===== src/rtl/regbank_write_port.sv =====
// Register bank write port fed by toggle-signalled write events from writeback.
// Two registered read ports, PC (r15) and CPSR visibility.
// Optional build macro REGBANK_WR_BYPASS_EN: a read of the index being committed on the
// same edge returns the new data instead of the pre-write value.
module regbank_write_port #(
  parameter int unsigned       DATA_W     = 32,
  parameter int unsigned       NUM_REGS   = 16,
  parameter logic [DATA_W-1:0] CPSR_RESET = 32'h000000D3
) (
  input  logic              clk,
  input  logic              reset,
  input  logic [DATA_W-1:0] dataIn,
  input  logic [3:0]        addrIn,
  input  logic [DATA_W-1:0] cpsrIn,
  input  logic              triggerIn,
  output logic              ackOut,
  output logic              busyOut,
  input  logic              rdEn,
  input  logic [3:0]        rdAddr1,
  input  logic [3:0]        rdAddr2,
  output logic [DATA_W-1:0] rdData1,
  output logic [DATA_W-1:0] rdData2,
  output logic              rdValid,
  output logic [DATA_W-1:0] cpsrOut,
  output logic [DATA_W-1:0] pcOut,
  output logic              pcWriteOut
);

  localparam int unsigned PcIdx = 15;

  typedef enum logic [1:0] {StIdle, StCapture, StCommit} state_e;

  state_e            state_q, state_d;
  logic              trig_s1_q, trig_s2_q, trig_acc_q;
  logic [DATA_W-1:0] hold_data_q, hold_cpsr_q;
  logic [3:0]        hold_addr_q;
  logic [DATA_W-1:0] regs_q [NUM_REGS];
  logic [DATA_W-1:0] cpsr_q;
  logic              ack_q, pc_write_q;
  logic [DATA_W-1:0] rd_data1_q, rd_data2_q;
  logic              rd_valid_q;

  logic              pending;
  logic              capture_en;
  logic              commit_en;
  logic [DATA_W-1:0] rd_val1, rd_val2;

  // Each level change of the synchronised trigger not yet accepted is one request.
  assign pending = trig_s2_q ^ trig_acc_q;

  // Next-state decode; capture and commit strobes follow the state transitions.
  always_comb begin
    state_d    = state_q;
    capture_en = 1'b0;
    commit_en  = 1'b0;
    case (state_q)
      StIdle: begin
        if (pending) begin
          state_d    = StCapture;
          capture_en = 1'b1;
        end
      end
      StCapture: begin
        // The write lands on this edge, giving the 4-edge trigger-to-ack latency;
        // COMMIT is the cycle in which the committed result (and pcWriteOut) is visible.
        state_d   = StCommit;
        commit_en = 1'b1;
      end
      StCommit: begin
        state_d = StIdle;
      end
      default: begin
        state_d = StIdle;
      end
    endcase
  end

  // Synchroniser, accepted-level flop, FSM state and holding registers.
  always_ff @(posedge clk) begin
    if (!reset) begin
      trig_s1_q   <= 1'b0;
      trig_s2_q   <= 1'b0;
      trig_acc_q  <= 1'b0;
      state_q     <= StIdle;
      hold_data_q <= '0;
      hold_cpsr_q <= '0;
      hold_addr_q <= '0;
    end else begin
      trig_s1_q <= triggerIn;
      trig_s2_q <= trig_s1_q;
      state_q   <= state_d;
      if (capture_en) begin
        trig_acc_q  <= trig_s2_q;
        hold_data_q <= dataIn;
        hold_cpsr_q <= cpsrIn;
        hold_addr_q <= addrIn;
      end
    end
  end

  // Commit: register write, CPSR update, ack toggle and PC-write strobe.
  always_ff @(posedge clk) begin
    if (!reset) begin
      for (int i = 0; i < NUM_REGS; i++) begin
        regs_q[i] <= '0;
      end
      cpsr_q     <= CPSR_RESET;
      ack_q      <= 1'b0;
      pc_write_q <= 1'b0;
    end else begin
      pc_write_q <= commit_en && (hold_addr_q == 4'd15);
      if (commit_en) begin
        regs_q[hold_addr_q] <= hold_data_q;
        cpsr_q              <= hold_cpsr_q;
        ack_q               <= ~ack_q;
      end
    end
  end

`ifdef REGBANK_WR_BYPASS_EN
  // Forward the data being committed this edge to a read of the same index.
  always_comb begin
    rd_val1 = regs_q[rdAddr1];
    rd_val2 = regs_q[rdAddr2];
    if (commit_en && (hold_addr_q == rdAddr1)) rd_val1 = hold_data_q;
    if (commit_en && (hold_addr_q == rdAddr2)) rd_val2 = hold_data_q;
  end
`else
  // Reads see the pre-write contents on a same-edge collision.
  always_comb begin
    rd_val1 = regs_q[rdAddr1];
    rd_val2 = regs_q[rdAddr2];
  end
`endif

  // Registered read ports; data holds its last value when rdEn is low.
  always_ff @(posedge clk) begin
    if (!reset) begin
      rd_data1_q <= '0;
      rd_data2_q <= '0;
      rd_valid_q <= 1'b0;
    end else begin
      rd_valid_q <= rdEn;
      if (rdEn) begin
        rd_data1_q <= rd_val1;
        rd_data2_q <= rd_val2;
      end
    end
  end

  assign ackOut     = ack_q;
  assign busyOut    = (state_q != StIdle);
  assign rdData1    = rd_data1_q;
  assign rdData2    = rd_data2_q;
  assign rdValid    = rd_valid_q;
  assign cpsrOut    = cpsr_q;
  assign pcOut      = regs_q[PcIdx];
  assign pcWriteOut = pc_write_q;

endmodule


===== config.mk =====
export PLATFORM = ihp-sg13g2
export DESIGN_NAME = regbank_write_port
export DESIGN_NICKNAME = d
export VERILOG_FILES = /design/src/rtl/regbank_write_port.sv
export SDC_FILE = /design/constraint.sdc
export NUM_CORES = 1
export LEC_CHECK = 0
export ABC_AREA = 1
export ABC_CLOCK_PERIOD_IN_PS = 3300
export BUFFER_PORTS_ARGS = -buffer_cell sg13g2_buf_4
export CAP_MARGIN = 20
export CORE_UTILIZATION = 25
export CTS_CLUSTER_DIAMETER = 50
export CTS_CLUSTER_SIZE = 7
export DETAILED_ROUTE_END_ITERATION = 8
export PLACE_DENSITY = 0.45
export SETUP_SLACK_MARGIN = 0.02
export SYNTH_ARGS = -nofsm -noshare
export SYNTH_HDL_FRONTEND = slang
export SYNTH_SLANG_ARGS = --single-unit

===== constraint.sdc =====
create_clock -name clk -period 3.3 [get_ports clk]
set_input_delay 0.495 -clock clk [delete_from_list [all_inputs] [get_ports clk]]
set_output_delay 0.495 -clock clk [all_outputs]
set_load 0.05 [all_outputs]

* After elaboration in Yosys (flattened, before gate mapping) *
Memories as Yosys holds them, arrays and structs flattened. A register that Yosys moved wholly into a read port is not among the register bits.
Index checks and enable logic that the tools add are counted.

storage, ports and cells
  RAM bits = 512
  bits in latches = 0
  output and inout bits = 132
  logic and storage cells = 35
  memories = 1
  flip-flop bits (word level) = 108
  input port bits = 80
  ROM bits = 0

memories
  memory  words  bits a word  rd ports  clocked after memory_dff  wr ports  line  text
  regs_q  16     32           3         2                         16        37    logic [DATA_W-1:0] regs_q [NUM_REGS];

operators by class
  shifts and indexed selects = 0
  bitwise operators = 2
  add/subtract/negate cells = 0
  divide/modulo/power cells = 0
  reductions and logical operators = 6
  $lt $le $gt $ge = 0
  multiplexer cells = 12
  multipliers = 0
  equality and inequality tests = 3

operators by type and width
  operator            count
  $mux 32             1
  $reduce_or 32->1    1
  $mux 1              8
  $eq 4x4->1 const B  1
  $mux 4              1
  $pmux 2 s2          1
  $eq 2x1->1 const B  1
  $logic_not 1->1     2
  $logic_not 2->1     1
  $mux 2              1
  $ne 2x2->1 const B  1
  $reduce_bool 2->1   1
  $logic_and 1x1->1   1
  $not 1->1           1
  $xor 1x1->1         1

* Depth between registers and ports, before layout *
Gate-level depths: netlist (run 1).

  depth in word-level cells = 7
  gate-level depth with buffers = 12
  gate-level depth less buffers = 9

* Worst setup path before layout (run 1) *
Ideal clock, no wire load.

  path kind = input port to flip-flop
  from = input port reset
  to = memory regs_q[4][12]
  cell stages on the path = 10
  library setup time = 0.126 ns
  arrival = 1.239 ns
  data required time = 3.174 ns
  path buffers = 3
  slack = 1.935 ns
  cells stage by stage = buf_8 > inv_4 > nor2_2 > nand2_2 > nor2_2 > a21oi_2 > buf_8 > buf_16 > nand2_2 > o21ai_1

RTL lines
  item                line  text
  start: declaration  11    input logic reset,
  end: declaration    37

==> impl_summary.txt, run 1 <==
----------------------------------------------------
[Yosys]
  Synthesized area per cell ... 14.1 um^2
  Commonest cells post-synth ... 1475 x sg13g2_nand2_1, 743 x sg13g2_o21ai_1, 684 x sg13g2_dfrbpq_1
  Post-Syn Area ... 71100 um^2
  Most frequent cell after synthesis ... sg13g2_nand2_1
  Register area share after synthesis ... 47.1%
  Yosys warning count ... 1
  Cell accounting for the most synthesized area ... sg13g2_dfrbpq_1
  Fraction of synthesized cell area taken by the top area cell type ... 47.1%
  Synth Flop Type ... sg13g2_dfrbpq_1
  Top post-synthesis cells by area ... sg13g2_dfrbpq_1 47%, sg13g2_nand2_1 15%, sg13g2_o21ai_1 9.5%
  Synthesized flop and latch total ... 684
  Gate count after technology mapping ... 5030
  Distinct cell type count after synthesis ... 27

[Worst setup path]
  Largest fanout on the critical path ... 8
  CP Class ... in -> reg
  Worst Setup End Kind ... register
  Endpoint arrival time on the critical path ... 2.31 ns
  Required arrival time at the worst endpoint ... 3.57 ns
  Worst setup SP type ... input port

[Routing]
  Detailed router's first-iteration violation count ... 1958
  First-pass detailed-route iteration total ... 5
  WL final ... 221 mm
  Number of vias after detailed routing ... 36509
  Avg Vias per Cell ... 5.73
  Final ANT Viol Nets ... 0
  Metal4 routed wirelength ... 5.90 mm
  Avg WL per Cell ... 34.6 um
  Post-detailed-route DRC marker count ... 0
  Wire length on Metal2 ... 107 mm
  Total Metal3 wirelength after detailed routing ... 108 mm

[Final layout]
  Final cell count without fillers ... 6377
  Number of diodes ... 0
  Post-layout instance area ... 87500 um^2
  Post-synthesis to final-layout area growth ... 23.0%
  Fraction of layout instances using a drive strength above 1 ... 11.2%
  Multi-input gate area in the final layout ... 29900 um^2
  NumNets Final ... 6367
  Footprint of the flip-flops and latches ... 33500 um^2
  Number of filler instances in the final layout ... 19032

[STA]
  Final Skew ... 0.0180 ns
  Final Hold Fails ... 0
  Final setup violation count ... 0
  Number of max-fanout violations in the final report ... 1
  Final Max Tran Viols ... 0
  Setup repair after global routing missed its margin ... false
  Post-route minimum period ... 2.04 ns
  Normalized max-slew margin ... 61.9%
  Final cycle utilization of the critical path ... 61.7%
  Fin Setup TNS ... 0 ns
  Maximum clock frequency ... 491 MHz
  Slew at the pin closest to its max-slew limit ... 0.956 ns
  Tightest hold margin ... 0.218 ns

[Clocking]
  Number of sinks driven by the clock tree ... 684
  Count of cells resized by post-cts repair ... 0
  Clock insertion delay at the later pin of the skew report ... 0.43 ns
  Total setup buffers inserted after CTS ... 0
  Root buffer cell ... sg13g2_buf_16
  Depth of the CTS H-tree ... 5
  Post-CTS Hold Buffers ... 0
  Clock tree from TritonCTS ... done
  CTS Buf Count ... 183
  Number of buffers on the longest clock path ... 4
  Clock edge transition at the registers on the reported setup and hold paths ... 0.02 ns

[Floorplan]
  Initial standard-cell utilization of the core ... 25.2%
  Height of the die ... 568 um
  I/O Pins ... 212
  Tapcells ... 0
  Floorplan die area ... 323000 um^2
  Die extent in x ... 568 um
  Rows ... 140
  Standard cell core area ... 282000 um^2

[Power and ir drop]
  Combinational share of power ... 6.8%
  Cell area power density ... 297 nW/um^2
  Peak supply drop ... 12.1 mV
  Clock network power share ... 48.7%
  Net switching share of the total power ... 19.2%
  Net switching power ... 4.99 mW
  Leakage dissipation ... 12600 nW
  Int Pwr ... 21.0 mW
  Sequential power share ... 44.5%

[GRT]
  Largest net degree at the start of global routing ... 17
  Wire length of the first global-routing pass ... 312 mm
  Number of antenna violations at the first check in global routing ... 0
  Vias in the first global route ... 37265
  All-layer global routing usage ... 8.71%
  Total gr overflow ... 0

[Outcome]
  Status ... complete, but fails checks
  Violations in the final reports ... max-fanout violations

[Place]
  Placed wire-length estimate after detailed placement ... 172 mm
  Post-place instance area ... 77800 um^2
  Dpl cells ... 6102
  Global placement routability congestion ... 0.527
  Number of I/O port buffers ... 211

[Job]
  Max-capacitance violation count ... 0

[Worst hold path]
  Hold Path Class ... in -> reg

----------------------------------------------------
## layer usage
metal	GRT usage, %	up-vias	share of wire (%)
Metal4	0.109	14	2.7
Metal2	19.4	16990	48
Metal5	0.0441	-	0.14
Metal1	-	18685	-
Metal3	15.5	820	49
## cells by family after synthesis
kind of cell,count (synthesis),share of synthesized area [%]
AO/OA/AOI/OAI,1028,13.2
buffers and inverters,772,10.8
flip-flops,684,47.1
other,1,0.0102
AND/OR/NAND/NOR,2545,28.8
## path summary, 6_finish.rpt
check / from / to / slack [ns] / depth (start not counted)
worst max-delay path: reset / regs_q[8][6] / 1.26 / 8
worst min-delay path: triggerIn / trig_s1_q / 0.22 / 3
worst max register to register: state_q[1] / regs_q[8][6] / 1.32 / 8
worst min register to register: trig_s1_q / trig_s2_q / 0.25 / 2
## worst max-delay path, cell delays in order
cell and delay (ns):
sg13g2_buf_4 0.10, sg13g2_inv_4 0.06, sg13g2_buf_1 0.18, sg13g2_buf_1 0.19, sg13g2_nor2_1 0.75, sg13g2_buf_2 0.39, sg13g2_nand2_1 0.09, sg13g2_o21ai_1 0.05
## power by group through the flow
stage,registers [mW],logic [mW],clock network [mW]
6_report,11.5,1.77,12.7
5_1_grt,11.6,1.98,13.1
4_1_cts,11.6,1.78,12.7
3_5_place_dp,11.6,1.77,0
3_3_place_gp,11.6,1.77,0
2_1_floorplan,11.7,1.01,0
## cell usage in the layout (no fill, tap or decap)
cell type / count
sg13g2_nand2_1: 1475
sg13g2_o21ai_1: 743
sg13g2_dfrbpq_1: 684
sg13g2_tiehi: 684
sg13g2_buf_1: 573
sg13g2_nand3_1: 539
sg13g2_inv_1: 362
sg13g2_a21oi_1: 273
sg13g2_buf_4: 215
sg13g2_buf_16: 195
sg13g2_nand2_2: 190
sg13g2_nor2_1: 184
sg13g2_nand2b_1: 82
sg13g2_nor2b_1: 45
sg13g2_inv_2: 34
sg13g2_buf_2: 27
sg13g2_buf_8: 16
sg13g2_inv_4: 14
sg13g2_and2_1: 11
sg13g2_nor2_2: 8
sg13g2_nor2b_2: 6
sg13g2_a21oi_2: 6
sg13g2_a21o_1: 6
sg13g2_nor3_2: 2
sg13g2_nor3_1: 1
sg13g2_nand3b_1: 1
sg13g2_nand2b_2: 1
## per-stage QoR
step | power, mW | setup slack, ns | util (%)
after global placement | 13.4 | 0.778 | 27.6
after detailed placement | 13.4 | 0.814 | 27.6
after floorplan | 12.7 | 1.93 | -
after CTS | 26.1 | 1.35 | 31.0
after global routing | 26.7 | 1.08 | 31.0
final | 26.0 | 1.26 | 31.0
## sequential cells by signal, summed over array words and instances (netlist names)
register     flops
cpsrOut         32
hold_cpsr_q     32
rdData2         32
ackOut           1
hold_addr_q      4
rdValid          1
trig_acc_q       1
rdData1         32
hold_data_q     32
pcWriteOut       1
state_q          2
regs_q         512
trig_s2_q        1
trig_s1_q        1
## layout make-up
type | instances | area share [%]
Clock buffer | 211 | 10.5
Timing Repair Buffer | 815 | 8.60
Tie cell | 684 | 5.68
Clock inverter | 64 | 0.531
Inverter | 346 | 2.18
Multi-Input combinational cell | 3573 | 34.1
Sequential cell | 684 | 38.3
Power figures use the tool's default switching activity.
==> inputs of run 2 (changes only) <==
- ABC_AREA: 1 -> 0
- ABC_CLOCK_PERIOD_IN_PS: 3300 -> 1700
- PLACE_DENSITY: 0.45 -> 0.46
- clock period: 3.3 -> 1.7 ns (I/O delays scaled with it)
==> run 2 against run 1 <==
  * The flow still finishes with violations (max-fanout violations)
  * Global-route usage shrank 0.94 points
  * Register-to-register slack got worse by 1.1 ns
  * Synthesized area down 2.4%
  * Setup slack got worse by 1.1 ns
  * Highest routed layer unchanged
==> impl_summary.txt, run 2 <==
----------------------------------------------------
[Outcome]
  Status ... complete, but fails checks
  Violations in the final reports ... max-fanout violations

[Routing]
  WL final ... 193 mm (-12%)
  Post-detailed-route DRC marker count ... 0 (unchanged)
  Detailed router's first-iteration violation count ... 1528 (-22%)
  Metal4 routed wirelength ... 4.34 mm (-26%)
  Wire length on Metal2 ... 94.3 mm (-12%)
  First-pass detailed-route iteration total ... 5 (unchanged)
  Total Metal3 wirelength after detailed routing ... 94.7 mm (-12%)
  Avg Vias per Cell ... 5.72 (about the same)
  Highest signal layer in the routed design ... Metal5
  Final ANT Viol Nets ... 0 (unchanged)
  Avg WL per Cell ... 33.8 um (-2.2%)
  Number of vias after detailed routing ... 32696 (-10%)

[Worst setup path]
  Critical Path Slowest Stage Cell ... sg13g2_nor4_2
  Startpoint of the lowest-slack register-to-register path ... hold_addr_q[0]
  Critical Path Sink ... regs_q[1][25]
  Worst Setup End Kind ... register
  Required arrival time at the worst endpoint ... 1.96 ns (-1.61 ns)
  Reg2reg end ... regs_q[1][25]
  Delay of the slowest cell on the worst path ... 0.29 ns (-0.46 ns)
  Endpoint arrival time on the critical path ... 1.78 ns (-0.53 ns)
  Largest fanout on the critical path ... 8 (unchanged)
  Cell-by-cell listing of the critical path ... nand2b_1, nor4_2, buf_8, buf_4, buf_1, nand2_1, o21ai_1
  Worst reg-to-reg path cell count ... 7 (-1)
  Worst reg-to-reg setup slack ... 0.19 ns (-1.13 ns)
  CP Class ... reg -> reg
  Origin of the worst setup path ... hold_addr_q[0]
  Worst setup SP type ... register

[Yosys]
  Commonest cells post-synth ... 1130 x sg13g2_nand2_1, 785 x sg13g2_o21ai_1, 684 x sg13g2_dfrbpq_1
  Distinct cell type count after synthesis ... 31 (+15%)
  Gate count after technology mapping ... 4254 (-15%)
  Yosys warning count ... 1 (unchanged)
  Synthesized flop and latch total ... 684 (unchanged)
  Synthesized area per cell ... 16.3 um^2 (+15%)
  Register area share after synthesis ... 48.3% (+1.2 points)
  Synth Flop Type ... sg13g2_dfrbpq_1
  Fraction of synthesized cell area taken by the top area cell type ... 48.3% (+1.2 points)
  Most frequent cell after synthesis ... sg13g2_nand2_1
  Post-Syn Area ... 69300 um^2 (-2.4%)
  Cell accounting for the most synthesized area ... sg13g2_dfrbpq_1
  Top post-synthesis cells by area ... sg13g2_dfrbpq_1 48%, sg13g2_nand2_1 12%, sg13g2_o21ai_1 10%

[Final layout]
  Number of filler instances in the final layout ... 18048 (-5.2%)
  Largest Register ... regs_q
  Most frequent cells in the layout ... 1130 x sg13g2_nand2_1, 785 x sg13g2_o21ai_1, 684 x sg13g2_dfrbpq_1, 684 x sg13g2_tiehi, 464 x sg13g2_buf_1
  Most common cell after layout, fill and taps aside ... sg13g2_nand2_1
  NumNets Final ... 5709 (-10%)
  Multi-input gate area in the final layout ... 30100 um^2 (+0.75%)
  Post-synthesis to final-layout area growth ... 27.2%
  Fraction of layout instances using a drive strength above 1 ... 13.9% (+2.7 points)
  Footprint of the flip-flops and latches ... 33500 um^2 (unchanged)
  Number of flip-flops under the largest register name ... 512 (unchanged)

[GRT]
  Vias in the first global route ... 33295 (-11%)
  Number of antenna violations at the first check in global routing ... 5 (+5)
  Total gr overflow ... 0 (unchanged)
  All-layer global routing usage ... 7.77% (-0.94 points)
  Largest net degree at the start of global routing ... 17 (unchanged)
  Wire length of the first global-routing pass ... 275 mm (-12%)

[Floorplan]
  Floorplan die area ... 315000 um^2 (-2.3%)
  Standard cell core area ... 274000 um^2 (-2.7%)
  Rows ... 138 (-1.4%)
  I/O Pins ... 212 (unchanged)
  Tapcells ... 0 (unchanged)
  Initial standard-cell utilization of the core ... 25.3% (+0.059 points)
  Die extent in x ... 562 um (-1.2%)
  Height of the die ... 562 um (-1.2%)

[Clocking]
  Number of sinks driven by the clock tree ... 684 (unchanged)
  Count of cells resized by post-cts repair ... 0 (unchanged)
  Number of buffers on the longest clock path ... 4 (unchanged)
  CTS Buf Count ... 178 (-2.7%)
  Total setup buffers inserted after CTS ... 0 (unchanged)
  Root buffer cell ... sg13g2_buf_16
  Clock edge transition at the registers on the reported setup and hold paths ... 0.02 ns (about the same)
  Clock insertion delay at the later pin of the skew report ... 0.42 ns (about the same)
  Clock tree from TritonCTS ... done
  Depth of the CTS H-tree ... 5 (unchanged)

[Power and ir drop]
  Peak supply drop ... 30.1 mV (+150%)
  Cell area power density ... 550 nW/um^2 (+85%)
  Leakage dissipation ... 12200 nW (-3.2%)

[Place]
  Number of I/O port buffers ... 211 (unchanged)
  Placed wire-length estimate after detailed placement ... 151 mm (-12%)
  Global placement routability congestion ... 0.540 (+2.5%)

[STA]
  Normalized max-slew margin ... 84.8% (+23 points)
  Final cycle utilization of the critical path ... 89.0%
  Post-route minimum period ... 1.51 ns
  Final Max Tran Viols ... 0 (unchanged)
  Final Hold Fails ... 0 (unchanged)
  Number of max-fanout violations in the final report ... 2 (+1)
  Maximum clock frequency ... 661 MHz
  Slew at the pin closest to its max-slew limit ... 0.380 ns (-0.575 ns)
  Final Skew ... 0.0186 ns (+0.000625 ns)
  Tightest hold margin ... 0.0923 ns (-0.126 ns)
  Setup repair after global routing missed its margin ... false
  Fin Setup TNS ... 0 ns (unchanged)
  Final setup violation count ... 0 (unchanged)

[Worst hold path]
  Hold Path Class ... in -> reg

[Job]
  Max-capacitance violation count ... 0 (unchanged)

----------------------------------------------------
run 2: cell types whose count changed in the layout (fill, tap and decap cells not counted), moves of 114 or more:
cell,before,now
sg13g2_nand2b_1,82,392
sg13g2_a22oi_1,0,152
sg13g2_a21oi_1,273,60
sg13g2_buf_2,27,141
sg13g2_nor2_1,184,11
sg13g2_inv_1,362,30
sg13g2_nand2_1,1475,1130
sg13g2_nand3_1,539,185
run 2: worst min path at each step:
stage	from	cells past startpoint	slack (ns)	endpoint
3_3_place_gp	trig_s1_q	1	0.26	trig_s2_q
5_1_grt	rdEn	3	0.001	rdValid
6_report	rdEn	3	0.09	rdValid
3_5_place_dp	trig_s1_q	1	0.25	trig_s2_q
4_1_cts	cpsrIn[10]	3	0.0001	hold_cpsr_q[10]
2_1_floorplan	trig_s1_q	1	0.25	trig_s2_q
run 2: per-layer routing:
| layer | up-vias | track usage, % |
|---|---|---|
| Metal5 | - | 0 |
| Metal4 | 4 | 0.0506 |
| Metal3 | 506 | 14.0 |
| Metal2 | 15005 | 17.3 |
| Metal1 | 17181 | - |
run 2: logic make-up after synthesis:
group | count (synthesis) | synth area share, %
compound gates | 997 | 13.4
xor+xnor | 2 | 0.0419
buf+inv | 446 | 8.28
flops | 684 | 48.3
mux | 184 | 7.06
other cells | 1 | 0.0105
simple gates | 1940 | 22.8
run 2: area by class of cell:
class,instances,area share [%]
Antenna cell,1,0.00617
Clock buffer,207,10.0
Clock inverter,56,0.430
Inverter,5,0.0350
Multi-Input combinational cell,3123,34.1
Sequential cell,684,38.0
Tie cell,684,5.63
Timing Repair Buffer,953,11.7
run 2: metrics by stage:
step | power, mW | area [um^2] | std cells | worst slack (ns) | util (%)
floorplan | 23.9 | 74300 | 4937 | 0.543 | -
global placement | 24.9 | 78400 | 5412 | 0.0825 | 28.6
detailed placement | 24.9 | 78400 | 5413 | 0.00547 | 28.6
CTS | 48.6 | 88100 | 5710 | 0.121 | 32.1
global route | 49.6 | 88200 | 5712 | 0.0262 | 32.1
finish | 48.5 | 88200 | 5713 | 0.187 | 32.1
run 2: critical path, delay by kind of cell (launching register included):
kind | cells | cell delay (ns)
AND/OR/NAND/NOR | 3 | 0.63
buffers and inverters | 3 | 0.44
flip-flops | 1 | 0.22
AO/OA/AOI/OAI | 1 | 0.06
run 2: where the power goes:
part	internal (mW)	switching (mW)	total (mW)
clock network	16.8	6.84	23.6
logic	1.04	1.58	2.62
registers	22.0	0.176	22.2
run 2: timing repair:
| item | in CTS | in global routing |
|---|---|---|
| hold endpoints to repair | 34 | 2 |
| setup endpoints to repair | 0 | 1 |
| hold buffers | 34 | 2 |
==> inputs of run 3 (changes only) <==
- CORE_ASPECT_RATIO: unset -> 1.25
==> run 3 against run 2 <==
  * Clock skew grew 0.00064 ns
  * Non-clock buffer count grew 10
  * Via count is essentially flat
  * Global-route usage shrank 0.21 points
  * Setup slack lost 0.052 ns
  * Register-to-register slack gained 0.02 ns
  * Utilization shrank 0.22 points
  * The run still ends with max-fanout violations unresolved
  * Clock power shrank 4%
  * Largest cell class unchanged
  * Design area shrank 0.26%
==> impl_summary.txt, run 3 (same netlist as run 2, synthesis figures left out) <==
----------------------------------------------------
[Outcome]
  Status ... complete, but fails checks
  Violations in the final reports ... max-fanout violations

[Clocking]
  Clock insertion delay at the later pin of the skew report ... 0.42 ns (about the same)
  Clock tree from TritonCTS ... done
  Root buffer cell ... sg13g2_buf_16
  Number of sinks driven by the clock tree ... 684 (unchanged)
  CTS Buf Count ... 167 (-6.2%)
  Depth of the CTS H-tree ... 5 (unchanged)
  Number of buffers on the longest clock path ... 4 (unchanged)
  Clock edge transition at the registers on the reported setup and hold paths ... 0.02 ns (about the same)

[Floorplan]
  Floorplan die area ... 316000 um^2 (about the same)
  Rows ... 155 (+12%)
  Die extent in x ... 506 um (-9.9%)
  Initial standard-cell utilization of the core ... 25.2% (-0.11 points)
  Height of the die ... 624 um (+11%)
  Tapcells ... 0 (unchanged)
  I/O Pins ... 212 (unchanged)
  Standard cell core area ... 276000 um^2 (+0.43%)

[Worst setup path]
  Largest fanout on the critical path ... 8 (unchanged)
  Worst setup SP type ... input port
  CP Class ... in -> reg
  Category of cells accounting for the largest share of critical-path delay ... buffers and inverters
  Delay of the slowest cell on the worst path ... 0.35 ns (+0.06 ns)
  Library cell appearing most often on the critical path ... sg13g2_buf_1
  Worst reg-to-reg path cell count ... 8 (+1)
  Critical Path Slowest Stage Cell ... sg13g2_dlygate4sd3_1
  Number of stages on the worst setup path ... 9 (+2)
  Worst Setup End Kind ... register
  WP buf/inv ... 7 (+4)
  Cell-by-cell listing of the critical path ... dlygate4sd3_1, buf_4, buf_2, buf_8, buf_1, buf_1, buf_1, nand2_1, o21ai_1
  Required arrival time at the worst endpoint ... 1.98 ns (+0.02 ns)
  Endpoint arrival time on the critical path ... 1.85 ns (+0.07 ns)

[STA]
  Final setup violation count ... 0 (unchanged)
  Setup repair after global routing missed its margin ... false
  Normalized max-slew margin ... 82.2% (-2.6 points)
  Final Hold Fails ... 0 (unchanged)
  Final Skew ... 0.0192 ns (+0.000643 ns)
  Slew at the pin closest to its max-slew limit ... 0.445 ns (+0.0650 ns)
  Maximum clock frequency ... 639 MHz (-3.4%)
  Final cycle utilization of the critical path ... 92.1% (+3.1 points)
  Post-route minimum period ... 1.57 ns (+0.0524 ns)
  Final Max Tran Viols ... 0 (unchanged)
  Fin Setup TNS ... 0 ns (unchanged)
  Number of max-fanout violations in the final report ... 1 (-1)

[Routing]
  Detailed router's first-iteration violation count ... 1627 (+6.5%)
  Avg WL per Cell ... 32.9 um (-2.8%)
  WL final ... 187 mm (-3.1%)
  Final ANT Viol Nets ... 0 (unchanged)
  First-pass detailed-route iteration total ... 7 (+2)
  Total Metal3 wirelength after detailed routing ... 89.0 mm (-6.0%)
  Avg Vias per Cell ... 5.73 (+0.20%)
  Wire length on Metal2 ... 94.7 mm (+0.34%)
  Metal4 routed wirelength ... 3.71 mm (-15%)
  Number of vias after detailed routing ... 32665 (-0.095%)
  Post-detailed-route DRC marker count ... 0 (unchanged)

[Place]
  Global placement routability congestion ... 0.525 (-2.8%)
  Number of I/O port buffers ... 211 (unchanged)
  Placed wire-length estimate after detailed placement ... 148 mm (-2.1%)

[Job]
  Max-capacitance violation count ... 0 (unchanged)

[GRT]
  All-layer global routing usage ... 7.56% (-0.21 points)
  Vias in the first global route ... 33114 (-0.54%)
  Number of antenna violations at the first check in global routing ... 1 (-4)
  Largest net degree at the start of global routing ... 17 (unchanged)
  Total gr overflow ... 0 (unchanged)
  Wire length of the first global-routing pass ... 268 mm (-2.8%)

[Final layout]
  NumNets Final ... 5708 (-0.018%)
  Most common cell after layout, fill and taps aside ... sg13g2_nand2_1
  Number of diodes ... 0 (-1)
  Number of flip-flops under the largest register name ... 512 (unchanged)
  Post-synthesis to final-layout area growth ... 26.8%
  Largest Register ... regs_q
  Utilization after layout ... 31.9% (-0.22 points)
  Most frequent cells in the layout ... 1130 x sg13g2_nand2_1, 785 x sg13g2_o21ai_1, 684 x sg13g2_dfrbpq_1, 684 x sg13g2_tiehi, 471 x sg13g2_buf_1
  Fraction of layout instances using a drive strength above 1 ... 13.4% (-0.47 points)

[Power and ir drop]
  Leakage dissipation ... 12300 nW (+0.73%)
  Cell area power density ... 539 nW/um^2 (-1.9%)
  Peak supply drop ... 26.9 mV (-11%)

[Worst hold path]
  Hold Path Class ... in -> reg
  WHS Path Cells ... 3 (unchanged)

----------------------------------------------------
-- run 3: path summary, 6_finish.rpt --
path | start | endpoint | slack [ns]
worst max-delay path | reset | regs_q[13][4] | 0.13
worst min-delay path | cpsrIn[2] | hold_cpsr_q[2] | 0.11
worst max register to register | state_q[0] | regs_q[9][29] | 0.21
worst min register to register | trig_s1_q | trig_s2_q | 0.26
-- run 3: layout make-up --
class                      count  area [um^2]
tie                          684         4960
clock buffer                 191         8380
timing repair buffer         963        10600
multi-input combinational   3123        30100
sequential                   684        33500
clock inverter                46          334
fill                       18122       188000
inverter                       5         30.8
-- run 3: routing by layer --
| layer | up-vias | GRT usage [%] | part of all wire, % |
|---|---|---|---|
| Metal5 | - | 0 | 0.0021 |
| Metal3 | 517 | 13.1 | 47 |
| Metal2 | 14985 | 17.3 | 51 |
| Metal1 | 17161 | - | - |
| Metal4 | 2 | 0.0761 | 2.0 |
-- run 3: per-stage QoR --
stage / worst slack (ns) / power (mW) / std cells / hold slack [ns] / instance area, um^2
finish: 0.135 / 47.4 / 5696 / 0.111 / 87900
detailed placement: 0.0880 / 24.9 / 5408 / 0.256 / 78400
global route: 0.0662 / 48.6 / 5696 / 0.00110 / 87900
CTS: 0.166 / 47.6 / 5670 / 0.000328 / 87500
floorplan: 0.543 / 23.9 / 4937 / 0.249 / 74300
global placement: 0.0924 / 24.9 / 5408 / 0.259 / 78400
-- run 3: worst register-to-register path, stage by stage (launching register included) --
cell             delay, ns
sg13g2_dfrbpq_1       0.21
sg13g2_nor2b_2        0.17
sg13g2_nand4_1        0.13
sg13g2_buf_1          0.15
sg13g2_nor2_2         0.16
sg13g2_buf_2          0.19
sg13g2_buf_1          0.21
sg13g2_nand2_1        0.10
sg13g2_o21ai_1        0.05
-- run 3: timing repair --
item	4_1_cts	5_1_grt
setup buffers	0	0
hold buffers	25	26
endpoints found under the hold margin	27	26
gates resized for setup	0	0
-- run 3: power by group --
part | internal [mW] | switching, mW
clock | 15.9 | 6.65
combinational | 1.07 | 1.58
sequential | 22.0 | 0.137
total | 39.0 | 8.36
